===== src/rtl/booth_pkg.sv =====
// Shared types and constants for the booth multiplier / product accumulator pair.
package booth_pkg;

  localparam int PROD_W    = 32;
  localparam int OPERAND_W = 16;

  typedef enum logic {ACCUM, DONE} acc_state_t;

  typedef logic signed [PROD_W-1:0] product_t;

endpackage


===== src/rtl/booth_product_accumulator_if.sv =====
// Product-in / result-out handshake bundle between multiplier, accumulator and consumer.
interface booth_product_accumulator_if #(
  parameter int PROD_W = 32,
  parameter int OUT_W  = 32,
  parameter int CNT_W  = 4
);

  logic signed [PROD_W-1:0] prod_in;
  logic                     prod_valid;
  logic                     prod_ready;
  logic                     clear;
  logic [OUT_W-1:0]         acc_out;
  logic                     acc_valid;
  logic                     acc_ack;
  logic [CNT_W-1:0]         term_cnt;
  logic                     overflow;

  modport slave (
    input  prod_in, prod_valid, clear, acc_ack,
    output prod_ready, acc_out, acc_valid, term_cnt, overflow
  );

  modport master (
    output prod_in, prod_valid, clear, acc_ack,
    input  prod_ready, acc_out, acc_valid, term_cnt, overflow
  );

endinterface


===== src/rtl/acc_saturate.sv =====
// Combinational clamp of a wide signed accumulator into a narrower signed result.
module acc_saturate #(
  parameter int ACC_W = 40,
  parameter int OUT_W = 32
) (
  input  logic signed [ACC_W-1:0] acc_in,
  output logic [OUT_W-1:0]        sat_out,
  output logic                    overflow
);

  // Value fits iff every bit from the result sign bit upward is identical.
  logic [ACC_W-OUT_W:0] upper;
  assign upper = acc_in[ACC_W-1:OUT_W-1];

  always_comb begin
    overflow = !((&upper) || !(|upper));
    sat_out  = acc_in[OUT_W-1:0];
    if (overflow) begin
      sat_out = acc_in[ACC_W-1] ? {1'b1, {(OUT_W-1){1'b0}}}
                                : {1'b0, {(OUT_W-1){1'b1}}};
    end
  end

endmodule


===== src/rtl/booth_product_accumulator.sv =====
// Sums N_TERMS signed products per result and hands it off via valid/ack.
// Define BOOTH_ACC_SAT_EN to saturate out-of-range results and flag overflow.
module booth_product_accumulator #(
  parameter int PROD_W  = booth_pkg::PROD_W,
  parameter int N_TERMS = 8,
  parameter int ACC_W   = 40,
  parameter int OUT_W   = 32
) (
  input logic                      clk,
  input logic                      rst,
  booth_product_accumulator_if.slave bus
);
  import booth_pkg::*;

  localparam int CNT_W = $clog2(N_TERMS) + 1;

  generate
    if (ACC_W < PROD_W + $clog2(N_TERMS) || OUT_W > ACC_W || N_TERMS < 2 || N_TERMS > 256) begin : g_bad_params
      $error("booth_product_accumulator: illegal parameter combination");
    end
  endgenerate

  acc_state_t               state_q, state_d;
  logic signed [ACC_W-1:0]  acc_q, acc_d;
  logic [CNT_W-1:0]         cnt_q, cnt_d;
  logic [OUT_W-1:0]         acc_out_q, acc_out_d;
  logic                     acc_valid_q, acc_valid_d;
  logic                     overflow_q, overflow_d;
  logic                     prod_ready_q, prod_ready_d;

  logic signed [ACC_W-1:0]  prod_ext;
  logic signed [ACC_W-1:0]  acc_sum;
  logic [OUT_W-1:0]         conv_out;
  logic                     conv_ovf;
  logic                     accept;

  assign prod_ext = {{(ACC_W-PROD_W){bus.prod_in[PROD_W-1]}}, bus.prod_in};
  assign acc_sum  = acc_q + prod_ext;
  assign accept   = bus.prod_valid && prod_ready_q && (state_q == ACCUM);

`ifdef BOOTH_ACC_SAT_EN
  acc_saturate #(
    .ACC_W (ACC_W),
    .OUT_W (OUT_W)
  ) u_sat (
    .acc_in   (acc_sum),
    .sat_out  (conv_out),
    .overflow (conv_ovf)
  );
`else
  assign conv_out = acc_sum[OUT_W-1:0];
  assign conv_ovf = 1'b0;
`endif

  always_comb begin
    state_d     = state_q;
    acc_d       = acc_q;
    cnt_d       = cnt_q;
    acc_out_d   = acc_out_q;
    acc_valid_d = acc_valid_q;
    overflow_d  = overflow_q;
    if (bus.clear) begin
      // Abort wins over everything, including a product offered this cycle.
      state_d     = ACCUM;
      acc_d       = '0;
      cnt_d       = '0;
      acc_valid_d = 1'b0;
      overflow_d  = 1'b0;
    end else if (state_q == ACCUM) begin
      if (accept) begin
        acc_d = acc_sum;
        cnt_d = cnt_q + 1'b1;
        if (cnt_q == CNT_W'(N_TERMS - 1)) begin
          state_d     = DONE;
          acc_out_d   = conv_out;
          overflow_d  = conv_ovf;
          acc_valid_d = 1'b1;
        end
      end
    end else if (bus.acc_ack) begin
      state_d     = ACCUM;
      acc_d       = '0;
      cnt_d       = '0;
      acc_valid_d = 1'b0;
      overflow_d  = 1'b0;
    end
    prod_ready_d = (state_d == ACCUM);
  end

  always_ff @(posedge clk or negedge rst) begin
    if (!rst) begin
      state_q      <= ACCUM;
      acc_q        <= '0;
      cnt_q        <= '0;
      acc_out_q    <= '0;
      acc_valid_q  <= 1'b0;
      overflow_q   <= 1'b0;
      prod_ready_q <= 1'b0;
    end else begin
      state_q      <= state_d;
      acc_q        <= acc_d;
      cnt_q        <= cnt_d;
      acc_out_q    <= acc_out_d;
      acc_valid_q  <= acc_valid_d;
      overflow_q   <= overflow_d;
      prod_ready_q <= prod_ready_d;
    end
  end

  assign bus.prod_ready = prod_ready_q;
  assign bus.acc_out    = acc_out_q;
  assign bus.acc_valid  = acc_valid_q;
  assign bus.term_cnt   = cnt_q;
  assign bus.overflow   = overflow_q;

endmodule

===== src/flat_wrapper.sv =====
// flat-port wrapper written by rule: the top's interface ports become plain ports
module booth_product_accumulator_flat import booth_pkg::*;
#(
  parameter int PROD_W  = booth_pkg::PROD_W,
  parameter int N_TERMS = 8,
  parameter int ACC_W   = 40,
  parameter int OUT_W   = 32
)
  (clk, rst, bus_prod_in, bus_prod_valid, bus_clear, bus_acc_ack, bus_prod_ready, bus_acc_out, bus_acc_valid, bus_term_cnt, bus_overflow);
  booth_product_accumulator_if #(.PROD_W(PROD_W), .OUT_W(OUT_W)) bus_i ();
  input logic clk;
  input logic rst;
  input wire logic [$bits(bus_i.prod_in)-1:0] bus_prod_in;
  input wire logic [$bits(bus_i.prod_valid)-1:0] bus_prod_valid;
  input wire logic [$bits(bus_i.clear)-1:0] bus_clear;
  input wire logic [$bits(bus_i.acc_ack)-1:0] bus_acc_ack;
  output wire logic [$bits(bus_i.prod_ready)-1:0] bus_prod_ready;
  output wire logic [$bits(bus_i.acc_out)-1:0] bus_acc_out;
  output wire logic [$bits(bus_i.acc_valid)-1:0] bus_acc_valid;
  output wire logic [$bits(bus_i.term_cnt)-1:0] bus_term_cnt;
  output wire logic [$bits(bus_i.overflow)-1:0] bus_overflow;
  assign bus_i.prod_in = bus_prod_in;
  assign bus_i.prod_valid = bus_prod_valid;
  assign bus_i.clear = bus_clear;
  assign bus_i.acc_ack = bus_acc_ack;
  assign bus_prod_ready = bus_i.prod_ready;
  assign bus_acc_out = bus_i.acc_out;
  assign bus_acc_valid = bus_i.acc_valid;
  assign bus_term_cnt = bus_i.term_cnt;
  assign bus_overflow = bus_i.overflow;
  booth_product_accumulator #(.PROD_W(PROD_W), .N_TERMS(N_TERMS), .ACC_W(ACC_W), .OUT_W(OUT_W)) u_core (.clk(clk), .rst(rst), .bus(bus_i));
endmodule

===== config.mk =====
export PLATFORM = ihp-sg13g2
export DESIGN_NAME = booth_product_accumulator_flat
export DESIGN_NICKNAME = d
export VERILOG_FILES = /design/src/rtl/booth_pkg.sv /design/src/rtl/booth_product_accumulator_if.sv /design/src/rtl/acc_saturate.sv /design/src/rtl/booth_product_accumulator.sv /design/src/flat_wrapper.sv
export SDC_FILE = /design/constraint.sdc
export NUM_CORES = 1
export LEC_CHECK = 0
export BUFFER_PORTS_ARGS = -buffer_cell sg13g2_buf_2
export CAP_MARGIN = 20
export CORE_ASPECT_RATIO = 1.5
export CORE_MARGIN = 17
export CORE_UTILIZATION = 35
export CTS_CLUSTER_DIAMETER = 120
export DETAILED_ROUTE_END_ITERATION = 10
export HOLD_SLACK_MARGIN = 0.1
export PLACE_DENSITY = 0.65
export SKIP_CTS_REPAIR_TIMING = 1
export SYNTH_ARGS = -nofsm -noshare
export SYNTH_HDL_FRONTEND = slang
export SYNTH_SLANG_ARGS = --single-unit
export TNS_END_PERCENT = 10

===== constraint.sdc =====
create_clock -name clk -period 1.8 [get_ports clk]
set_clock_uncertainty 0.05 [all_clocks]
set_input_delay 0.27 -clock clk [delete_from_list [all_inputs] [get_ports clk]]
set_output_delay 0.27 -clock clk [all_outputs]
set_load 0.005 [all_outputs]

==> results_dict.tcl, run 1 <==
set metrics [dict create \
    grt_start_max_net_pins 17 \
    antenna_found_initial 0 \
    post_synth_inst_count 612 \
    fin_cells 821 \
    worst_r2r_path_depth 15 \
    post_route_worst_hold_slack_ns 0.1666 \
    n_antenna_cell 0 \
    maxSlewViolCount 0 \
    critPathRequiredTime_ns 1.92 \
    timing.fmax_mhz 508.7 \
    criticalPathCategory "flip-flop to flip-flop" \
    synth_top_area_share_pct 39.45 \
    dp.final_hpwl_mm 15.27 \
    detail-route-antenna-nets 0 \
    post-place-ws_ns -0.3341 \
    timing.max_cap.violations 0 \
    drt_pre_antenna_iters 4 \
    global_route.overflow_total 0 \
    holdPathStages 3 \
    design_internal_power_mw 3.955 \
    power_density_nw_per_um2 459.1 \
    numCtsBuffers 17 \
    core_area_sq_um 24400 \
    pin_count 76 \
    report.final.hold_viol_count 0 \
    slew_headroom_pct 89.28 \
    syn_area_sq_um 8816 \
    swShare_pct 21.53 \
    postSynthAreaPerCell_sq_um 14.41 \
    total_power_mw 5.041 \
    first_global_vias 4681 \
    post-route-period-util_pct 109.2 \
    final_count_of_negative_setup_slack_endpoints 33 \
    dieArea_sq_um 37360 \
    p_sw_mw 1.085 \
    post-route-cell-area_sq_um 10980 \
    via_count 4816 \
    leakage_nw 891.3 \
    setup_slack_ns -0.1658 \
    placed_area_sq_um 10080 \
    layout-area-overhead-vs-synth_pct 24.55 \
    global_route_wire_length_before_repair_mm 29.87 \
    post_synth_main_area_contributors "sg13g2_dfrbpq_1, sg13g2_o21ai_1, sg13g2_xnor2_1" \
    wl_per_cell_um 23.32 \
    finalSetupTns_ns -2.223 \
    path_max_fanout 4 \
    synth_top_flop_cell "sg13g2_dfrbpq_1" \
    multiplexer_area_fraction_after_synthesis_pct 0.4116 \
    buffer_ports.inserted 74 \
    initial_core_util_pct 36.13 \
    metal3WireLength_mm 7.798 \
    gp_congestion 0.4943 \
    synth.most_common_cell "sg13g2_o21ai_1" \
    final_min_period_ns 1.966 \
    tapCellCount 0 \
    drt_iter0_drc 313 \
    detail_route.drc_violations 0 \
    amount_of_wire_on_metal4_after_detailed_routing_um 710 \
    h-tree-depth 4 \
    clkTransAtPathRegs_ns 0.03 \
    yosysWarningCount 1 \
    via_per_inst 5.866 \
    combinational_family_with_the_most_area_after_synthesis "simple AND/OR/NAND/NOR gates" \
    synth-xor-area-share_pct 11.85 \
    arrival_time_of_data_at_the_critical_path_endpoint_ns 2.09 \
    power.sequential.fraction_pct 45.9 \
    root_buffer "sg13g2_buf_8" \
    number_of_max_fanout_violations_in_the_final_report 1 \
    combPwrFrac_pct 16.0 \
    synth_sequential_area_ratio_pct 39.45 \
    die_y_um 228.4 \
    cell_accounting_for_the_most_synthesized_area "sg13g2_dfrbpq_1" \
    simple_gate_share_of_the_synthesized_area_pct 22.84 \
    drt-metal2-wl_mm 10.64 \
    std_cell_rows 50 \
    post_route_cells_drive_above_1_share_pct 13.76 \
    ir_drop_uv 7647 \
    ys_seq_elements 71 \
    hold_path.class "input port to flip-flop" \
    grt_setup_unrepaired "yes" \
    worst_setup_path_start_kind "flip-flop" \
    cts_tree "built" \
    power_frac_clock_pct 38.2 \
    dieWidth_um 163.6 \
    yosysUniqueCellTypes 34 \
    tightest_pin_transition_ns 0.2687 \
    worst_setup_path_end_kind "flip-flop" \
    post-route-util_pct 45.00 \
    placed_cells 785 \
    synthTopCellsByCount "sg13g2_o21ai_1, sg13g2_nand2_1, sg13g2_dfrbpq_1, sg13g2_nor2_1, sg13g2_xnor2_1" \
    grt.total_usage_pct 7.056 \
    drt-total-wl_mm 19.15 \
    failed_checks "max-fanout violations, negative setup slack" \
    worstSkewPairLatency_ns 0.30 \
    number_of_clock_sinks_seen_by_cts 71 \
    clockBufferDepth 2 \
    status "finished, violations left" \
    area_fraction_in_compound_gates_after_synthesis_pct 18.34 \
    nNetsFinal 851 \
    postSynthNetCount 649 \
]
cell type report:
| type | count | area [sq um] |
|---|---|---|
| Fill cell | 1534 | 13420 |
| Multi-Input combinational cell | 472 | 4737 |
| Sequential cell | 71 | 3482 |
| Timing Repair Buffer | 230 | 1842 |
| Clock buffer | 17 | 749.3 |
| Inverter | 21 | 114.3 |
| Clock inverter | 9 | 48.99 |
| Tie cell | 1 | 7.258 |
registers in the layout, indices dropped and copies added (netlist names):
register               flops
u_core.state_q             1
u_core.bus.acc_valid       1
u_core.acc_q              32
u_core.bus.prod_ready      1
u_core.bus.acc_out        32
u_core.bus.term_cnt        4
final timing paths:
path / start / to / slack [ns]
max: u_core.acc_q[22] / u_core.bus.acc_out[30] / -0.17
min reg2reg: u_core.bus.acc_out[10] / u_core.bus.acc_out[10] / 0.23
max in group asynchronous: rst / u_core.acc_q[1] / 1.04
max reg2reg: u_core.acc_q[22] / u_core.bus.acc_out[30] / -0.17
min in group asynchronous: rst / u_core.acc_q[4] / 0.19
min: bus_clear / u_core.bus.term_cnt[2] / 0.17
layout by cell type (no fill, tap or decap), types with 14 or more instances in the layout:
cell | netlist | layout
sg13g2_a21o_1 | 31 | 31
sg13g2_a21oi_1 | 28 | 28
sg13g2_and2_1 | 14 | 14
sg13g2_buf_1 | 31 | 145
sg13g2_buf_16 | 1 | 16
sg13g2_buf_2 | 7 | 82
sg13g2_dfrbpq_1 | 71 | 69
sg13g2_inv_1 | 21 | 30
sg13g2_nand2_1 | 85 | 85
sg13g2_nor2_1 | 50 | 48
sg13g2_nor3_1 | 24 | 23
sg13g2_o21ai_1 | 86 | 86
sg13g2_xnor2_1 | 47 | 47
sg13g2_xor2_1 | 25 | 25
kinds of logic after synthesis:
kind of cell           count (synthesis)
AO/OA/AOI/OAI                        159
XOR/XNOR                              72
buffers and inverters                 68
flip-flops                            71
multiplexers                           2
other                                  1
AND/OR/NAND/NOR                      239
layer usage:
metal	GRT usage (%)	part of all wire, %	vias to the layer above
Metal5	0	0	-
Metal4	0.1324	3.7	0
Metal3	10.30	41	143
Metal2	18.66	56	2140
Metal1	-	-	2533
power by group through the flow:
stage	Combinational (mW)	Clock (mW)	Sequential, mW
floorplan	0.558	0	2.30
global placement	0.757	0	2.33
detailed placement	0.781	0	2.33
CTS	0.786	1.95	2.31
global route	0.894	2.02	2.32
finish	0.804	1.92	2.31
critical path, stage by stage (launching register included):
cell             delay, ns
sg13g2_dfrbpq_1       0.20
sg13g2_a21o_1         0.12
sg13g2_a221oi_1       0.15
sg13g2_a221oi_1       0.10
sg13g2_o21ai_1        0.12
sg13g2_nand4_1        0.12
sg13g2_buf_2          0.12
sg13g2_nor2b_1        0.06
sg13g2_o21ai_1        0.06
sg13g2_nand4_1        0.06
sg13g2_buf_2          0.09
sg13g2_buf_1          0.08
sg13g2_a21o_1         0.08
sg13g2_nand4_1        0.19
sg13g2_xnor2_1        0.14
sg13g2_o21ai_1        0.09
Power figures use the tool's default switching activity.
==> inputs of run 2 (changes only) <==
--- a/config.mk
+++ b/config.mk
@@ -13,7 +13,7 @@
 export CTS_CLUSTER_DIAMETER = 120
 export DETAILED_ROUTE_END_ITERATION = 10
 export HOLD_SLACK_MARGIN = 0.1
-export PLACE_DENSITY = 0.65
+export PLACE_DENSITY = 0.63
 export SKIP_CTS_REPAIR_TIMING = 1
 export SYNTH_ARGS = -nofsm -noshare
 export SYNTH_HDL_FRONTEND = slang
==> constraint.sdc (replaced) <==
create_clock -name clk -period 2.3 [get_ports clk]
set_clock_uncertainty 0.05 [all_clocks]
set_input_delay 0.345 -clock clk [delete_from_list [all_inputs] [get_ports clk]]
set_output_delay 0.345 -clock clk [all_outputs]
set_load 0.005 [all_outputs]
==> run 2 against run 1 <==
The run ends with max-fanout violations unresolved; sequential power fell by 21%; worst hold slack improved by 0.016 ns; sequential share of layout area rose by 2.6 points; combinational power fell by 34%; utilization fell by 3.4 points; first-iteration DRC count rose by 5.8%; clock power fell by 21%; flip-flop and latch count did not move; die area did not move; cell count fell by 13%; critical endpoint is now u_core.bus.acc_out[15].
==> results_dict.tcl, run 2 (synthesis results as in run 1) <==
set metrics [dict create \
    combPwrFrac_pct 13.7 \
    number_of_clock_sinks_seen_by_cts 71 \
    leakage_nw 934.3 \
    dieArea_sq_um 37360 \
    via_count 4447 \
    dieWidth_um 163.6 \
    crit_family "compound AO/OA/AOI/OAI gates" \
    via_per_inst 6.228 \
    worstSkewPairLatency_ns 0.30 \
    failed_checks "max-fanout violations" \
    tapCellCount 0 \
    dp.final_hpwl_mm 14.86 \
    final_count_of_negative_setup_slack_endpoints 0 \
    final_common_cell "sg13g2_o21ai_1" \
    numCtsBuffers 17 \
    num-fill-cells 1581 \
    clockBufferDepth 2 \
    crit_start "u_core.acc_q[4]" \
    layout-area-overhead-vs-synth_pct 15.06 \
    r2r_start "u_core.acc_q[4]" \
    drt_iter0_drc 331 \
    cts_tree "built" \
    antenna_found_initial 0 \
    initial_core_util_pct 36.13 \
    number_of_max_fanout_violations_in_the_final_report 1 \
    wl_per_cell_um 26.21 \
    timing.fmax_mhz 483.9 \
    tightest_pin_transition_ns 0.3474 \
    detail-route-antenna-nets 0 \
    detail_route.drc_violations 0 \
    first_global_vias 4356 \
    critPathRequiredTime_ns 2.41 \
    gp_congestion 0.4986 \
    slowest_stage "sg13g2_dfrbpq_1" \
    report.final.hold_viol_count 0 \
    h-tree-depth 4 \
    swShare_pct 21.29 \
    grt_start_max_net_pins 17 \
    hold_path.class "input port to flip-flop" \
    design_internal_power_mw 3.037 \
    root_buffer "sg13g2_buf_8" \
    ir_drop_uv 6595 \
    timing.max_cap.violations 0 \
    core_area_sq_um 24400 \
    regToRegEndpoint "u_core.bus.acc_out[15]" \
    n_antenna_cell 0 \
    pin_count 76 \
    most-common-layout-cells "sg13g2_o21ai_1, sg13g2_nand2_1, sg13g2_buf_2" \
    power_density_nw_per_um2 380.5 \
    post_route_cells_drive_above_1_share_pct 13.73 \
    maxSlewViolCount 0 \
    drt-total-wl_mm 18.71 \
    post-route-period-util_pct 89.85 \
    grt.total_usage_pct 6.840 \
    worst_setup_path_start_kind "flip-flop" \
    p_sw_uw 822.0 \
    final_min_period_ns 2.066 \
    worst_r2r_path_depth 13 \
    die_y_um 228.4 \
    power_frac_clock_pct 39.0 \
    std_cell_rows 50 \
    slew_headroom_pct 86.14 \
    arrival_time_of_data_at_the_critical_path_endpoint_ns 2.18 \
    worst_setup_path_end_kind "flip-flop" \
    cp_num_buf_inv 1 \
    drt_pre_antenna_iters 4 \
    timing.critical_path.to "u_core.bus.acc_out[15]" \
    criticalPathCategory "flip-flop to flip-flop" \
    finalSetupTns_ns 0 \
    global_route.overflow_total 0 \
    post-route-util_pct 41.57 \
    crit_chain "a22oi_1, and2_1, a221oi_1, buf_1, and3_1, o21ai_1, a221oi_1, a221oi_1, nor2_1, a21o_1, o21ai_1, xnor2_1, o21ai_1" \
    global_route_wire_length_before_repair_mm 28.70 \
    path_depth 13 \
    worst_path_largest_cell_delay_ns 0.26 \
    path_max_fanout 7 \
    power.sequential.fraction_pct 47.3 \
    clkTransAtPathRegs_ns 0.03 \
    status "finished, violations left" \
    grt_setup_unrepaired "no" \
    ff2ff_setup_slack_ns 0.23 \
    nNetsFinal 744 \
    buffer_ports.inserted 74 \
]
## run 2: cell types whose count changed in the layout (fill, tap and decap cells not counted), sizes merged
cell and change:
buf -106, dlygate4sd3 -1
## run 2: stage by stage
stage          hold WS, ns  cells  area [sq um]  worst slack [ns]  total power, mW
2_1_floorplan       0.2199    612          8816            0.3760            2.236
3_3_place_gp        0.2218    687          9331           0.09557            2.344
3_5_place_dp        0.2247    687          9331           0.07291            2.363
4_1_cts             0.1624    713         10130            0.1969            3.886
5_1_grt             0.1652    714         10140           0.01870            4.009
6_report            0.1831    714         10140            0.2336            3.860
## run 2: power by group through the flow
stage | clock network, mW | logic (mW) | registers, mW
2_1_floorplan | 0 | 0.436 | 1.80
3_3_place_gp | 0 | 0.511 | 1.83
3_5_place_dp | 0 | 0.525 | 1.84
4_1_cts | 1.53 | 0.529 | 1.82
5_1_grt | 1.59 | 0.587 | 1.83
6_report | 1.51 | 0.528 | 1.83
## run 2: per-layer routing
metal,track usage (%),wire (um)
Metal2,18.43,10280
Metal3,9.821,7586
Metal4,0,849
Metal5,0,0
## run 2: how the worst min path moves through the flow
stage	from	end	cells after the start
after floorplan	u_core.bus.acc_out[0]	u_core.bus.acc_out[0]	2
after global routing	bus_acc_ack	u_core.state_q	2
after CTS	bus_acc_ack	u_core.state_q	2
after detailed placement	u_core.bus.acc_out[4]	u_core.bus.acc_out[4]	2
after global placement	u_core.bus.acc_out[8]	u_core.bus.acc_out[8]	2
final	bus_acc_ack	u_core.state_q	2
## run 2: cell type report
class	instances	area, sq um	area share, %
Clock buffer	17	749.3	7.387
Clock inverter	9	48.99	0.4829
Inverter	21	114.3	1.127
Multi-Input combinational cell	472	4712	46.45
Sequential cell	71	3478	34.29
Tie cell	1	7.258	0.07154
Timing Repair Buffer	123	1034	10.19
